--- src/rtl/axi_intr_ctrl_pkg.sv ---
// Shared register offsets, response code, irq mode and byte-strobe helper
// for the multi-source AXI4-Lite interrupt controller.
package axi_intr_ctrl_pkg;

  // Word indices taken from address bits [4:2].
  localparam logic [2:0] ADDR_GIE  = 3'd0;
  localparam logic [2:0] ADDR_IER  = 3'd1;
  localparam logic [2:0] ADDR_ISR  = 3'd2;
  localparam logic [2:0] ADDR_IAR  = 3'd3;
  localparam logic [2:0] ADDR_IPR  = 3'd4;
  localparam logic [2:0] ADDR_SENS = 3'd5;
  localparam logic [2:0] ADDR_POL  = 3'd6;
  localparam logic [2:0] ADDR_ISET = 3'd7;

  localparam logic [1:0] RESP_OKAY = 2'b00;

  typedef enum logic {
    IRQ_PULSE = 1'b0,
    IRQ_LEVEL = 1'b1
  } irq_mode_e;

  function automatic logic [31:0] strb_mask(input logic [3:0] strb);
    logic [31:0] m;
    for (int b = 0; b < 4; b++) begin
      m[b*8 +: 8] = {8{strb[b]}};
    end
    return m;
  endfunction

endpackage

--- src/rtl/intr_src_detect.sv ---
// One interrupt source: 2-flop synchroniser, polarity, edge/level event.
// Event is valid 2 edges after the input is first sampled; no backpressure.
module intr_src_detect (
  input  logic i_clk,
  input  logic i_rst_n,
  input  logic i_intr,
  input  logic i_pol,
  input  logic i_sens,
  output logic o_evt
);

  logic r_meta;
  logic r_sync;
  logic r_sync_d;
  logic w_s;
  logic w_s_d;

  always_ff @(posedge i_clk or negedge i_rst_n) begin
    if (!i_rst_n) begin
      r_meta   <= 1'b0;
      r_sync   <= 1'b0;
      r_sync_d <= 1'b0;
    end else begin
      r_meta   <= i_intr;
      r_sync   <= r_meta;
      r_sync_d <= r_sync;
    end
  end

  // Polarity is applied to both taps, so flipping POL never fakes an edge.
  assign w_s   = r_sync ^ ~i_pol;
  assign w_s_d = r_sync_d ^ ~i_pol;
  assign o_evt = i_sens ? (w_s & ~w_s_d) : w_s;

endmodule

--- src/rtl/axi_intr_ctrl_multi.sv ---
// AXI4-Lite interrupt controller aggregating C_NUM_OF_INTR sources onto one irq.
// irq follows a source edge by 4 clocks; one outstanding write and read, held by BREADY/RREADY.
module axi_intr_ctrl_multi
  import axi_intr_ctrl_pkg::*;
#(
  parameter int          C_S_AXI_DATA_WIDTH  = 32,
  parameter int          C_S_AXI_ADDR_WIDTH  = 5,
  parameter int          C_NUM_OF_INTR       = 4,
  parameter logic [31:0] C_INTR_SENSITIVITY  = 32'hFFFF_FFFF,
  parameter logic [31:0] C_INTR_ACTIVE_STATE = 32'hFFFF_FFFF,
  parameter int          C_IRQ_SENSITIVITY   = 1,
  parameter int          C_IRQ_ACTIVE_STATE  = 1,
  parameter int          C_IRQ_PULSE_CYCLES  = 4
) (
  input  logic                            S_AXI_INTR_ACLK,
  input  logic                            S_AXI_INTR_ARESETN,
  input  logic [C_S_AXI_ADDR_WIDTH-1:0]   S_AXI_INTR_AWADDR,
  input  logic [2:0]                      S_AXI_INTR_AWPROT,
  input  logic                            S_AXI_INTR_AWVALID,
  output logic                            S_AXI_INTR_AWREADY,
  input  logic [C_S_AXI_DATA_WIDTH-1:0]   S_AXI_INTR_WDATA,
  input  logic [C_S_AXI_DATA_WIDTH/8-1:0] S_AXI_INTR_WSTRB,
  input  logic                            S_AXI_INTR_WVALID,
  output logic                            S_AXI_INTR_WREADY,
  output logic [1:0]                      S_AXI_INTR_BRESP,
  output logic                            S_AXI_INTR_BVALID,
  input  logic                            S_AXI_INTR_BREADY,
  input  logic [C_S_AXI_ADDR_WIDTH-1:0]   S_AXI_INTR_ARADDR,
  input  logic [2:0]                      S_AXI_INTR_ARPROT,
  input  logic                            S_AXI_INTR_ARVALID,
  output logic                            S_AXI_INTR_ARREADY,
  output logic [C_S_AXI_DATA_WIDTH-1:0]   S_AXI_INTR_RDATA,
  output logic [1:0]                      S_AXI_INTR_RRESP,
  output logic                            S_AXI_INTR_RVALID,
  input  logic                            S_AXI_INTR_RREADY,
  input  logic [C_NUM_OF_INTR-1:0]        intr_in,
  output logic                            irq
);

  localparam logic [31:0] MASK = (C_NUM_OF_INTR >= 32) ? 32'hFFFF_FFFF :
                                 ((32'd1 << C_NUM_OF_INTR) - 32'd1);
  localparam irq_mode_e MODE   = (C_IRQ_SENSITIVITY != 0) ? IRQ_LEVEL : IRQ_PULSE;
  localparam logic      IRQ_ON = (C_IRQ_ACTIVE_STATE != 0);
  localparam int        CW     = $clog2(C_IRQ_PULSE_CYCLES + 1);
  localparam logic [CW-1:0] PULSE_LD = CW'(C_IRQ_PULSE_CYCLES);

  logic        r_awready;
  logic        r_wready;
  logic        r_bvalid;
  logic        r_arready;
  logic        r_rvalid;
  logic [31:0] r_rdata;

  logic        r_gie;
  logic [31:0] r_ier;
  logic [31:0] r_isr;
  logic [31:0] r_sens;
  logic [31:0] r_pol;

  logic          r_cond_d;
  logic [CW-1:0] r_cnt;
  logic          r_irq;

  logic                     w_wr_hs;
  logic                     w_rd_hs;
  logic [2:0]               w_wr_idx;
  logic [2:0]               w_rd_idx;
  logic [31:0]              w_bmask;
  logic [31:0]              w_wbits;
  logic [31:0]              w_iar_clr;
  logic [31:0]              w_iset;
  logic [C_NUM_OF_INTR-1:0] w_evt;
  logic [31:0]              w_evt_all;
  logic [31:0]              w_set_edge;
  logic [31:0]              w_set_lvl;
  logic [31:0]              w_ipr;
  logic [31:0]              w_rd_dat;
  logic                     w_cond;
  logic [CW-1:0]            w_cnt_nxt;
  logic                     w_unused_ok;

  assign w_wr_hs  = r_awready & S_AXI_INTR_AWVALID & r_wready & S_AXI_INTR_WVALID;
  assign w_rd_hs  = r_arready & S_AXI_INTR_ARVALID;
  assign w_wr_idx = S_AXI_INTR_AWADDR[4:2];
  assign w_rd_idx = S_AXI_INTR_ARADDR[4:2];
  assign w_bmask  = strb_mask(S_AXI_INTR_WSTRB);
  assign w_wbits  = S_AXI_INTR_WDATA & w_bmask & MASK;

  assign w_iar_clr = (w_wr_hs && w_wr_idx == ADDR_IAR)  ? w_wbits : 32'h0;
  assign w_iset    = (w_wr_hs && w_wr_idx == ADDR_ISET) ? w_wbits : 32'h0;

  assign w_unused_ok = &{1'b0, S_AXI_INTR_AWPROT, S_AXI_INTR_ARPROT,
                         S_AXI_INTR_AWADDR, S_AXI_INTR_ARADDR};

  for (genvar gi = 0; gi < C_NUM_OF_INTR; gi++) begin : g_src
    intr_src_detect u_det (
      .i_clk   (S_AXI_INTR_ACLK),
      .i_rst_n (S_AXI_INTR_ARESETN),
      .i_intr  (intr_in[gi]),
      .i_pol   (r_pol[gi]),
      .i_sens  (r_sens[gi]),
      .o_evt   (w_evt[gi])
    );
  end

  always_comb begin
    w_evt_all = 32'h0;
    w_evt_all[C_NUM_OF_INTR-1:0] = w_evt;
  end

  assign w_set_edge = w_evt_all & r_sens;
  assign w_set_lvl  = w_evt_all & ~r_sens;
  assign w_ipr      = r_isr & r_ier;

  // Write channel: both READYs pulse once per accepted write.
  always_ff @(posedge S_AXI_INTR_ACLK or negedge S_AXI_INTR_ARESETN) begin
    if (!S_AXI_INTR_ARESETN) begin
      r_awready <= 1'b0;
      r_wready  <= 1'b0;
      r_bvalid  <= 1'b0;
    end else begin
      if (!r_awready && S_AXI_INTR_AWVALID && S_AXI_INTR_WVALID && !r_bvalid) begin
        r_awready <= 1'b1;
        r_wready  <= 1'b1;
      end else begin
        r_awready <= 1'b0;
        r_wready  <= 1'b0;
      end
      if (w_wr_hs) begin
        r_bvalid <= 1'b1;
      end else if (S_AXI_INTR_BREADY) begin
        r_bvalid <= 1'b0;
      end
    end
  end

  always_ff @(posedge S_AXI_INTR_ACLK or negedge S_AXI_INTR_ARESETN) begin
    if (!S_AXI_INTR_ARESETN) begin
      r_gie  <= 1'b0;
      r_ier  <= 32'h0;
      r_sens <= C_INTR_SENSITIVITY & MASK;
      r_pol  <= C_INTR_ACTIVE_STATE & MASK;
    end else if (w_wr_hs) begin
      case (w_wr_idx)
        ADDR_GIE:  if (S_AXI_INTR_WSTRB[0]) r_gie <= S_AXI_INTR_WDATA[0];
        ADDR_IER:  r_ier  <= (r_ier  & ~w_bmask) | w_wbits;
        ADDR_SENS: r_sens <= (r_sens & ~w_bmask) | w_wbits;
        ADDR_POL:  r_pol  <= (r_pol  & ~w_bmask) | w_wbits;
        default: ;
      endcase
    end
  end

  // Edge events and ISET beat a same-edge ack; a held level source is masked
  // for that one edge so the ack is visible, then re-asserts on the next.
  always_ff @(posedge S_AXI_INTR_ACLK or negedge S_AXI_INTR_ARESETN) begin
    if (!S_AXI_INTR_ARESETN) begin
      r_isr <= 32'h0;
    end else begin
      r_isr <= ((r_isr & ~w_iar_clr) | w_set_edge | w_iset |
                (w_set_lvl & ~w_iar_clr)) & MASK;
    end
  end

  always_comb begin
    w_rd_dat = 32'h0;
    case (w_rd_idx)
      ADDR_GIE:  w_rd_dat = {31'h0, r_gie};
      ADDR_IER:  w_rd_dat = r_ier;
      ADDR_ISR:  w_rd_dat = r_isr;
      ADDR_IPR:  w_rd_dat = w_ipr;
      ADDR_SENS: w_rd_dat = r_sens;
      ADDR_POL:  w_rd_dat = r_pol;
      default:   w_rd_dat = 32'h0;
    endcase
  end

  always_ff @(posedge S_AXI_INTR_ACLK or negedge S_AXI_INTR_ARESETN) begin
    if (!S_AXI_INTR_ARESETN) begin
      r_arready <= 1'b0;
      r_rvalid  <= 1'b0;
      r_rdata   <= 32'h0;
    end else begin
      r_arready <= !r_arready && S_AXI_INTR_ARVALID && !r_rvalid;
      if (w_rd_hs) begin
        r_rvalid <= 1'b1;
        r_rdata  <= w_rd_dat;
      end else if (S_AXI_INTR_RREADY) begin
        r_rvalid <= 1'b0;
      end
    end
  end

  assign w_cond = r_gie & (|w_ipr);

  always_comb begin
    w_cnt_nxt = r_cnt;
    if (w_cond && !r_cond_d) begin
      w_cnt_nxt = PULSE_LD;
    end else if (r_cnt != '0) begin
      w_cnt_nxt = r_cnt - CW'(1);
    end
  end

  always_ff @(posedge S_AXI_INTR_ACLK or negedge S_AXI_INTR_ARESETN) begin
    if (!S_AXI_INTR_ARESETN) begin
      r_cond_d <= 1'b0;
      r_cnt    <= '0;
      r_irq    <= ~IRQ_ON;
    end else begin
      r_cond_d <= w_cond;
      r_cnt    <= w_cnt_nxt;
      if (MODE == IRQ_LEVEL) begin
        r_irq <= w_cond ? IRQ_ON : ~IRQ_ON;
      end else begin
        r_irq <= (w_cnt_nxt != '0) ? IRQ_ON : ~IRQ_ON;
      end
    end
  end

  assign S_AXI_INTR_AWREADY = r_awready;
  assign S_AXI_INTR_WREADY  = r_wready;
  assign S_AXI_INTR_BVALID  = r_bvalid;
  assign S_AXI_INTR_BRESP   = RESP_OKAY;
  assign S_AXI_INTR_ARREADY = r_arready;
  assign S_AXI_INTR_RVALID  = r_rvalid;
  assign S_AXI_INTR_RDATA   = r_rdata;
  assign S_AXI_INTR_RRESP   = RESP_OKAY;
  assign irq                = r_irq;

endmodule

--- config.mk ---
export PLATFORM = asap7
export DESIGN_NAME = axi_intr_ctrl_multi
export DESIGN_NICKNAME = d
export VERILOG_FILES = /design/src/rtl/axi_intr_ctrl_pkg.sv /design/src/rtl/intr_src_detect.sv /design/src/rtl/axi_intr_ctrl_multi.sv
export SDC_FILE = /design/constraint.sdc
export NUM_CORES = 1
export LEC_CHECK = 0
export BUFFER_PORTS_ARGS = -buffer_cell BUFx2_ASAP7_75t_R
export CORE_AREA = 2.5 2.5 12.4 20
export CORNER = TC
export CTS_BUF_LIST = BUFx16f_ASAP7_75t_R
export DETAILED_ROUTE_END_ITERATION = 8
export DIE_AREA = 0 0 14.9 22.5
export GPL_ROUTABILITY_DRIVEN = 0
export MAX_ROUTING_LAYER = M5
export PLACE_DENSITY = 0.81
export SYNTH_ARGS = -nofsm -noshare
export SYNTH_HDL_FRONTEND = slang
export SYNTH_SLANG_ARGS = --single-unit
--- constraint.sdc ---
# times in ps, capacitances in fF
create_clock -name S_AXI_INTR_ACLK -period 240 [get_ports S_AXI_INTR_ACLK]
set_input_delay 36 -clock S_AXI_INTR_ACLK [delete_from_list [all_inputs] [get_ports S_AXI_INTR_ACLK]]
set_output_delay 36 -clock S_AXI_INTR_ACLK [all_outputs]
set_load 1 [all_outputs]
==> flow_summary_export.csv, run 1 <==
group,metric,value,unit
synth,synth_area,97.1,sq um
routing,detail_route.first_pass.iterations,4,
clock_network,buffers_inserted_during_post_cts_setup_optimization,0,
outcome,outcome,"finished clean",
sta,final_min_period_over_clock_period,94.1,%
critical_path,crit_path_start_kind,"flip-flop",
critical_path,setup_crit_start,"S_AXI_INTR_WREADY$_DFF_PN0_",
finish,layout-drive-gt1-share,28.3,%
finish,n_antenna_cell,0,
routing,final_antenna_net_count,0,
critical_path,critical_register_to_register_path_startpoint,"S_AXI_INTR_WREADY$_DFF_PN0_",
sta,rsz0062_at_grt,"false",
sta,timing.fmax,4.43,GHz
routing,drc_errors,0,
critical_path,ff2ff_setup_slack,14,ps
clock_network,numClockSinks,150,
clock_network,numCtsBuffers,17,
grt,gr-usage-all-layers,9.62,%
finish,syn_to_final_growth,23.2,%
floorplan,start_util,57.2,%
clock_network,max-clock-path-buffers,2,
synth,postSynthRegisterBits,150,
critical_path,end_kind,"flip-flop",
clock_network,tritoncts,"done",
clock_network,path_clk_slew,12,ps
routing,drtIter0Drc,244,
floorplan,design.die.area,335,sq um
routing,detail_route.wirelength,2010,um
sta,final.hold.worst_slack,3.35,ps
floorplan,boundaryPins,105,
critical_path,worstRegToRegCells,4,
synth,yosys_warnings,1,
sta,transition_time_of_the_tightest_slew_check_pin,96.9,ps
finish,layout.cells.non_filler,955,
grt,global_route_wire_length_before_repair,3190,um
critical_path,largest_fanout_on_the_critical_path,10,
routing,via_count,6213,
routing,post_drt_via_cell_ratio,6.51,
sta,drv_slew,0,
critical_path,worst_r2r_endpoint,"r_sens[1]$_DFFE_PN1P_",
critical_path,crit_path_end,"r_sens[1]$_DFFE_PN1P_",
sta,finalWorstPathRequiredPeriod,226,ps
synth,synth_cell_type_count,40,
critical_path,criticalPathCategory,"flip-flop to flip-flop",
synth,postSynthCellCount,577,
sta,finalHoldViolCount,0,
floorplan,floorplan.die.width,14.9,um
placement,dp_hpwl,1480,um
floorplan,fp-row-count,64,
floorplan,die_y,22.5,um
floorplan,floorplan.core_area,170,sq um
pwr,report.power.total,2120,uW
pwr,power.static_leakage,0.0823,uW
finish,final_core_util,70.4,%
placement,place.port_buffers,62,
finish,nNetsFinal,877,
pwr,power.ir.vdd_worst,0.00816,V
hold_path,min-delay-path-class,"primary input to async pin",
clock_network,clk-insertion-delay-late,61,ps
synth,avgSynthCellArea,0.168,sq um
grt,grt_overflow,0,
clock_network,ctsHtreeMaxLevel,4,
pwr,power_density,17800,nW/um^2
grt,via_count_of_the_first_global_routing_pass,6046,
job,max_cap_viol_count,0,
critical_path,worst-endpoint-arrival,265,ps
critical_path,critical-path-slowest-cell,"DFFASRHQNx1",
critical_path,required,279,ps
critical_path,cp_cell_sequence,"INVx2 > AND5x2 > AND2x4 > AO21x2",
grt,grt_max_degree,58,
critical_path,crit_path_max_incr_delay,64,ps
sta,setup_tns,0,ps
synth,yosysSeqAreaShare,58.6,%
sta,worst_slew_slack_as_a_fraction_of_its_limit,69.7,%
routing,post_drt_wl_per_cell,2.10,um
clock_network,clock_tree.root_cell,"BUFx16f",
sta,setup_violations_final,0,
placement,placed_cells_incl_taps,910,
sta,fin_worst_skew,6.19,ps
[power by group]
group	internal (uW)	switching (uW)	total, uW	leakage, uW
Sequential	810	76.7	886	0.0291
Clock	522	364	886	0.0106
Combinational	176	177	353	0.0426
Total	1510	618	2120	0.0823
[area by class of cell]
cell class,instances,area [sq um]
Tap cell,128,3.73
Clock buffer,17,5.45
Fill cell,815,50.3
Timing Repair Buffer,91,7.25
Sequential cell,150,56.9
Multi-Input combinational cell,315,34.0
Clock inverter,15,1.75
Inverter,85,3.83
Tie cell,154,6.74
[timing repair]
action	CTS	global route
resized for setup	0	0
endpoints found under the hold margin	29	0
hold buffers	13	0
[layer usage]
layer	routed length [um]	GRT usage (%)
M7	0	-
M6	0	-
M5	57	2.05
M4	222	2.86
M3	1140	17.1
M2	592	13.6
[logic make-up after synthesis]
family	Yosys count	share of synthesized area, %
buf+inv	110	6.34
flops	150	58.6
compound gates	135	16.7
other cells	2	0.0901
simple gates	176	17.6
xor+xnor	4	0.661
[sequential cells by signal, summed over array words and instances (netlist names), 4 cells and up]
name and cells:
r_sens 32, r_isr 4, r_pol 32, S_AXI_INTR_RDATA 32, g_src.u_det.r_sync_d 4, g_src.u_det.r_sync 4
r_ier 32, g_src.u_det.r_meta 4
[how the worst min path moves through the flow]
| stage | start | endpoint | slack, ps | cells past startpoint |
|---|---|---|---|---|
| after floorplan | S_AXI_INTR_ARESETN | r_pol[0]$_DFFE_PN1P_ | 9 | 0 |
| after global placement | intr_in[1] | g_src[1].u_det.r_meta$_DFF_PN0_ | 41 | 1 |
| after detailed placement | intr_in[2] | g_src[2].u_det.r_meta$_DFF_PN0_ | 42 | 1 |
| after CTS | S_AXI_INTR_ARESETN | S_AXI_INTR_RDATA[13]$_DFFE_PN0P_ | 2 | 2 |
| after global routing | S_AXI_INTR_ARESETN | S_AXI_INTR_RDATA[13]$_DFFE_PN0P_ | 1 | 2 |
| final | S_AXI_INTR_ARESETN | S_AXI_INTR_RDATA[13]$_DFFE_PN0P_ | 3 | 2 |
[worst max-delay path: cells and delay by family, from the launching register on]
kind | cells | cell delay, ps
compound gates | 1 | 25
simple gates | 2 | 85
buf+inv | 1 | 29
flops | 1 | 64
[cells in the final DEF (no fill, tap or decap), drive strengths merged, types with 9 or more instances in the layout]
cell type	n
AND3	10
BUF	108
NAND2	9
OAI21	19
AOI22	11
INV	99
TIEHI	150
OA22	11
AND2	24
NOR2	88
OR2	18
AO21	20
AO221	22
OA21	33
AOI21	14
DFFASRHQN	150
OR3	14
[cell usage after synthesis]
cell type	number	area share [%]
XOR2x2	1	0.17
NOR2x1	88	7.9
AO21x2	5	0.53
INVx2	3	0.18
INVx3	1	0.075
AND2x2	12	1.1
OR2x2	18	1.6
DFFASRHQNx1	150	59
AND4x2	3	0.36
OR5x1	1	0.12
AND2x4	12	1.8
XNOR2x2	3	0.50
AO21x1	15	1.4
OR4x1	2	0.21
NAND2x1	9	0.81
INVx1	80	3.6
BUFx3	8	0.72
AOI21x1	14	1.7
INVx4	1	0.090
TIEHIx1	1	0.045
AOI22x1	11	1.7
AND5x2	3	0.90
OA222x2	3	0.54
OAI21x1	19	2.3
BUFx2	13	0.98
OA211x2	1	0.12
AND3x1	9	0.81
BUFx12f	1	0.27
OA22x2	11	1.7
TIELOx1	1	0.045
BUFx6f	2	0.30
AND4x1	2	0.21
OR3x1	14	1.3
AO221x1	22	3.3
AND3x4	1	0.21
AO32x1	1	0.12
BUFx4f	1	0.12
NAND3x1	1	0.17
AND5x1	1	0.12
OA21x2	33	3.5
[through the flow]
step	cell area [sq um]	setup WS, ps
detailed placement	111	14.4
floorplan	104	25.9
global placement	111	16.3
global route	120	9.27
finish	120	14.0
CTS	120	14.7
No activity file was read; power rests on OpenSTA's default activity.
==> inputs of run 2 (changes only) <==
--- a/config.mk
+++ b/config.mk
@@ -5,6 +5,7 @@
 export SDC_FILE = /design/constraint.sdc
 export NUM_CORES = 1
 export LEC_CHECK = 0
+export ABC_CLOCK_PERIOD_IN_PS = 240
 export BUFFER_PORTS_ARGS = -buffer_cell BUFx2_ASAP7_75t_R
 export CORE_AREA = 2.5 2.5 12.4 20
 export CORNER = TC
==> constraint.sdc (replaced) <==
# times in ps, capacitances in fF
create_clock -name S_AXI_INTR_ACLK -period 240 [get_ports S_AXI_INTR_ACLK]
set_input_delay 48 -clock S_AXI_INTR_ACLK [delete_from_list [all_inputs] [get_ports S_AXI_INTR_ACLK]]
set_output_delay 48 -clock S_AXI_INTR_ACLK [all_outputs]
set_load 1 [all_outputs]
==> run 2 against run 1 <==
Routed wire length is 3.5% lower; first-iteration DRC count is 48% lower; clock skew is 3.3 ps higher; register-to-register slack worse by 10 ps; critical path depth stayed put; via count is 1.0% lower; highest routed layer unchanged.
==> flow_summary_export.csv, run 2 (synthesized netlist as in run 1, its figures left out) <==
group,metric,value,unit
grt,gr-usage-all-layers,9.27,%
critical_path,required,279,ps
sta,rsz0062_at_grt,"false",
finish,n_antenna_cell,0,
finish,nNetsFinal,875,
routing,drtIter0Drc,127,
floorplan,floorplan.die.width,14.9,um
job,max_cap_viol_count,0,
critical_path,worst-endpoint-arrival,275,ps
grt,global_route_wire_length_before_repair,3110,um
routing,via_count,6151,
sta,transition_time_of_the_tightest_slew_check_pin,117,ps
clock_network,numCtsBuffers,17,
routing,detail_route.wirelength,1940,um
sta,setup_violations_final,0,
critical_path,crit_path_start_kind,"flip-flop",
finish,layout-drive-gt1-share,27.9,%
pwr,power.ir.vdd_worst,0.00834,V
finish,syn_to_final_growth,22.6,%
clock_network,tritoncts,"done",
routing,post_drt_wl_per_cell,2.04,um
pwr,power.static_leakage,0.0821,uW
sta,worst_slew_slack_as_a_fraction_of_its_limit,63.4,%
routing,drc_errors,0,
critical_path,end_kind,"flip-flop",
clock_network,path_clk_slew,13,ps
floorplan,floorplan.core_area,170,sq um
sta,fin_worst_skew,9.51,ps
placement,place_area,112,sq um
clock_network,ctsHtreeMaxLevel,4,
outcome,outcome,"finished clean",
floorplan,boundaryPins,105,
placement,dp_hpwl,1460,um
sta,drv_slew,0,
sta,final.hold.worst_slack,6.13,ps
finish,seq_area,56.9,sq um
sta,final_min_period_over_clock_period,98.5,%
sta,finalWorstPathRequiredPeriod,236,ps
sta,timing.fmax,4.23,GHz
routing,post_drt_via_cell_ratio,6.46,
finish,multiInputGateArea,34.0,sq um
clock_network,numClockSinks,150,
pwr,power_density,17400,nW/um^2
floorplan,fp-row-count,64,
grt,via_count_of_the_first_global_routing_pass,5939,
finish,final.fill_count,816,
hold_path,min-delay-path-class,"primary input to flip-flop",
grt,grt_overflow,0,
clock_network,max-clock-path-buffers,2,
floorplan,design.die.area,335,sq um
routing,final_antenna_net_count,0,
floorplan,die_y,22.5,um
finish,mostFrequentLayoutCells,"DFFASRHQNx1, TIEHIx1, NOR2x1",
placement,place.port_buffers,62,
floorplan,start_util,57.2,%
clock_network,clock_tree.root_cell,"BUFx16f",
finish,postLayoutCellArea,119,sq um
critical_path,largest_fanout_on_the_critical_path,10,
clock_network,clk-insertion-delay-late,63,ps
clock_network,buffers_inserted_during_post_cts_setup_optimization,0,
routing,detail_route.first_pass.iterations,3,
finish,final_core_util,70.1,%
sta,setup_tns,0,ps
critical_path,criticalPathCategory,"flip-flop to flip-flop",
grt,grt_max_degree,66,
sta,finalHoldViolCount,0,
-- run 2: cell type report --
class / instances / area share (%)
multi-input combinational: 315 / 28.5
timing repair buffer: 89 / 6.17
tap: 128 / 3.14
tie: 154 / 5.66
clock inverter: 14 / 0.907
sequential: 150 / 47.8
clock buffer: 17 / 4.58
inverter: 85 / 3.22
-- run 2: final timing paths --
path                                                  from                              end  slack, ps  cells past startpoint
max                            S_AXI_INTR_WREADY$_DFF_PN0_            r_sens[2]$_DFFE_PN1P_          4                      4
min                                             intr_in[3]  g_src[3].u_det.r_meta$_DFF_PN0_          6                      2
max reg2reg                    S_AXI_INTR_WREADY$_DFF_PN0_            r_sens[2]$_DFFE_PN1P_          4                      4
min reg2reg                g_src[0].u_det.r_meta$_DFF_PN0_  g_src[0].u_det.r_sync$_DFF_PN0_         47                      1
max in group asynchronous               S_AXI_INTR_ARESETN  S_AXI_INTR_RDATA[3]$_DFFE_PN0P_        117                      4
min in group asynchronous               S_AXI_INTR_ARESETN  S_AXI_INTR_RDATA[9]$_DFFE_PN0P_         17                      2
-- run 2: power breakdown --
part | internal, uW | switching, uW
Clock | 505 | 329
Sequential | 810 | 75.7
Combinational | 176 | 175
-- run 2: layer usage --
metal	share of wire (%)	GRT usage, %	vias up	wire length (um)
M6	0	-	0	0
M4	11	2.82	44	217
M7	0	-	-	0
M2	30	13.5	3516	590
M3	55	15.9	379	1070
M1	-	-	2212	-
M5	3.0	2.15	0	59
-- run 2: timing repair --
item / CTS / global route
resized for setup: 0 / 0
endpoints found under the hold margin: 8 / 0
hold buffers: 6 / 0
setup endpoints to repair: 0 / 0
-- run 2: worst max-delay path: stages (launching register included) --
cell	delay [ps]
DFFASRHQNx1	65
INVx2	30
AND5x2	54
AND2x4	35
AO21x2	25
-- run 2: per-stage QoR --
step	setup slack (ps)	power, uW	std cells
2_1_floorplan	25.9	1130	729
3_3_place_gp	2.71	1240	915
3_5_place_dp	1.25	1250	915
4_1_cts	6.08	2080	952
5_1_grt	0.529	2130	952
6_report	3.62	2070	952
==> inputs of run 3 (changes only) <==
--- a/config.mk
+++ b/config.mk
@@ -7,11 +7,11 @@
 export LEC_CHECK = 0
 export ABC_CLOCK_PERIOD_IN_PS = 240
 export BUFFER_PORTS_ARGS = -buffer_cell BUFx2_ASAP7_75t_R
-export CORE_AREA = 2.5 2.5 12.4 20
+export CORE_AREA = 1.2 1.2 11.1 18.7
 export CORNER = TC
 export CTS_BUF_LIST = BUFx16f_ASAP7_75t_R
 export DETAILED_ROUTE_END_ITERATION = 8
-export DIE_AREA = 0 0 14.9 22.5
+export DIE_AREA = 0 0 12.3 19.9
 export GPL_ROUTABILITY_DRIVEN = 0
 export MAX_ROUTING_LAYER = M5
 export PLACE_DENSITY = 0.81
==> run 3 against run 2 <==
Die area down 27%; count of clock-buffer cells in the layout unchanged; critical path depth decreased by 2; sequential share of layout area about the same; clock power rose by 3.0%; non-clock buffer count down 4; utilization increased by 0.060 points; critical endpoint is now S_AXI_INTR_AWREADY; fmax rose by 3.2%; hold slack better by 0.11 ps; register-to-register slack gained 11 ps; total power is 1.1% higher; routed wire length is 3.1% lower.
==> flow_summary_export.csv, run 3 (synthesized netlist as in run 1, its figures left out) <==
group,metric,value,unit
routing,post_drt_wl_per_cell,1.98,um
grt,grt_overflow,0,
sta,finalHoldViolCount,0,
floorplan,floorplan.die.width,12.3,um
finish,nNetsFinal,871,
clock_network,numCtsBuffers,17,
clock_network,max-clock-path-buffers,2,
critical_path,crit_path_start_kind,"flip-flop",
clock_network,cts-resized-gates,0,
critical_path,required,192,ps
floorplan,start_util,57.2,%
finish,multiInputGateArea,34.0,sq um
floorplan,floorplan.core_area,170,sq um
clock_network,hold_buffers,6,
critical_path,worst-endpoint-arrival,181,ps
grt,grt_max_degree,86,
critical_path,cp_cell_sequence,"INVx2 > BUFx2",
sta,finalWorstPathRequiredPeriod,229,ps
critical_path,crit_path_max_incr_delay,64,ps
critical_path,largest_fanout_on_the_critical_path,10,
critical_path,cp_num_buf_inv,2,
finish,n_antenna_cell,0,
routing,drtIter0Drc,221,
clock_network,buffers_inserted_during_post_cts_setup_optimization,0,
finish,mostFrequentLayoutCells,"DFFASRHQNx1, TIEHIx1, NOR2x1",
clock_network,path_clk_slew,12,ps
routing,post_drt_via_cell_ratio,6.48,
critical_path,criticalPathCategory,"flip-flop to primary output",
sta,setup_violations_final,0,
finish,layout-drive-gt1-share,27.6,%
placement,place.port_buffers,62,
finish,syn_to_final_growth,22.7,%
sta,final_min_period_over_clock_period,95.5,%
routing,detail_route.first_pass.iterations,4,
floorplan,die_y,19.9,um
sta,fin_worst_skew,5.78,ps
sta,timing.fmax,4.36,GHz
finish,final.fill_count,801,
routing,detail_route.wirelength,1880,um
outcome,outcome,"finished clean",
clock_network,ctsHtreeMaxLevel,4,
clock_network,clk-insertion-delay-late,60,ps
sta,rsz0062_at_grt,"false",
critical_path,critical-path-slowest-cell,"DFFASRHQNx1",
sta,drv_slew,0,
grt,via_count_of_the_first_global_routing_pass,6066,
clock_network,numClockSinks,150,
routing,drc_errors,0,
job,max_cap_viol_count,0,
pwr,power_density,17600,nW/um^2
sta,transition_time_of_the_tightest_slew_check_pin,151,ps
placement,dp_hpwl,1340,um
grt,global_route_wire_length_before_repair,3040,um
floorplan,fp-row-count,64,
pwr,power.ir.vdd_worst,0.00675,V
critical_path,critical-path-top-delay-family,"flip-flops",
clock_network,clock_tree.root_cell,"BUFx16f",
sta,setup_tns,0,ps
floorplan,boundaryPins,105,
finish,final_core_util,70.1,%
routing,final_antenna_net_count,0,
critical_path,end_kind,"primary output",
pwr,power.static_leakage,0.0819,uW
grt,gr-usage-all-layers,12.7,%
floorplan,design.die.area,245,sq um
sta,worst_slew_slack_as_a_fraction_of_its_limit,52.9,%
finish,seq_area,56.9,sq um
clock_network,tritoncts,"done",
routing,via_count,6151,
hold_path,min-delay-path-class,"primary input to flip-flop",
-- run 3: changes by cell type in the layout (fill, tap and decap cells not counted), sizes merged --
| cell | before | now |
|---|---|---|
| BUF | 106 | 102 |
| CKINVDC | 0 | 1 |
-- run 3: path summary, 6_finish.rpt --
| path | startpoint | end | slack (ps) | depth (start not counted) |
|---|---|---|---|---|
| worst min-delay path | intr_in[1] | g_src[1].u_det.r_meta$_DFF_PN0_ | 6 | 2 |
| worst max register to register | S_AXI_INTR_WREADY$_DFF_PN0_ | r_sens[2]$_DFFE_PN1P_ | 15 | 4 |
| worst min register to register | g_src[0].u_det.r_meta$_DFF_PN0_ | g_src[0].u_det.r_sync$_DFF_PN0_ | 47 | 1 |
| max in group asynchronous | S_AXI_INTR_ARESETN | r_sens[27]$_DFFE_PN0P_ | 120 | 3 |
| worst max-delay path | S_AXI_INTR_WREADY$_DFF_PN0_ | S_AXI_INTR_AWREADY | 11 | 2 |
| min in group asynchronous | S_AXI_INTR_ARESETN | g_src[2].u_det.r_sync_d$_DFF_PN0_ | 12 | 2 |
-- run 3: routing by layer --
metal | wire length (um) | part of all wire (%) | track usage (%)
M4 | 160 | 8.5 | 2.32
M2 | 566 | 30 | 18.8
M7 | 0 | 0 | -
M6 | 0 | 0 | -
M3 | 1100 | 58 | 22.8
M5 | 56 | 3.0 | 2.91
-- run 3: where the power goes --
group	internal, uW	total, uW	switching, uW
registers	810	886	76.3
logic	175	348	173
clock network	513	860	346
-- run 3: area by class of cell --
| type | count | share of cell area, % |
|---|---|---|
| timing repair buffer | 85 | 5.88 |
| inverter | 85 | 3.22 |
| tap | 128 | 3.13 |
| sequential | 150 | 47.7 |
| clock buffer | 17 | 4.58 |
| clock inverter | 15 | 1.29 |
| tie | 154 | 5.66 |
| multi-input combinational | 315 | 28.5 |
-- run 3: metrics by stage --
step	hold slack, ps	setup slack (ps)	total power (uW)	instances	area, sq um
floorplan	21.3	25.9	1130	729	104
global placement	47.0	1.62	1230	911	112
detailed placement	47.3	0.0367	1240	911	112
CTS	3.88	9.02	2100	949	119
global route	3.62	2.71	2150	949	119
finish	6.23	10.9	2090	949	119
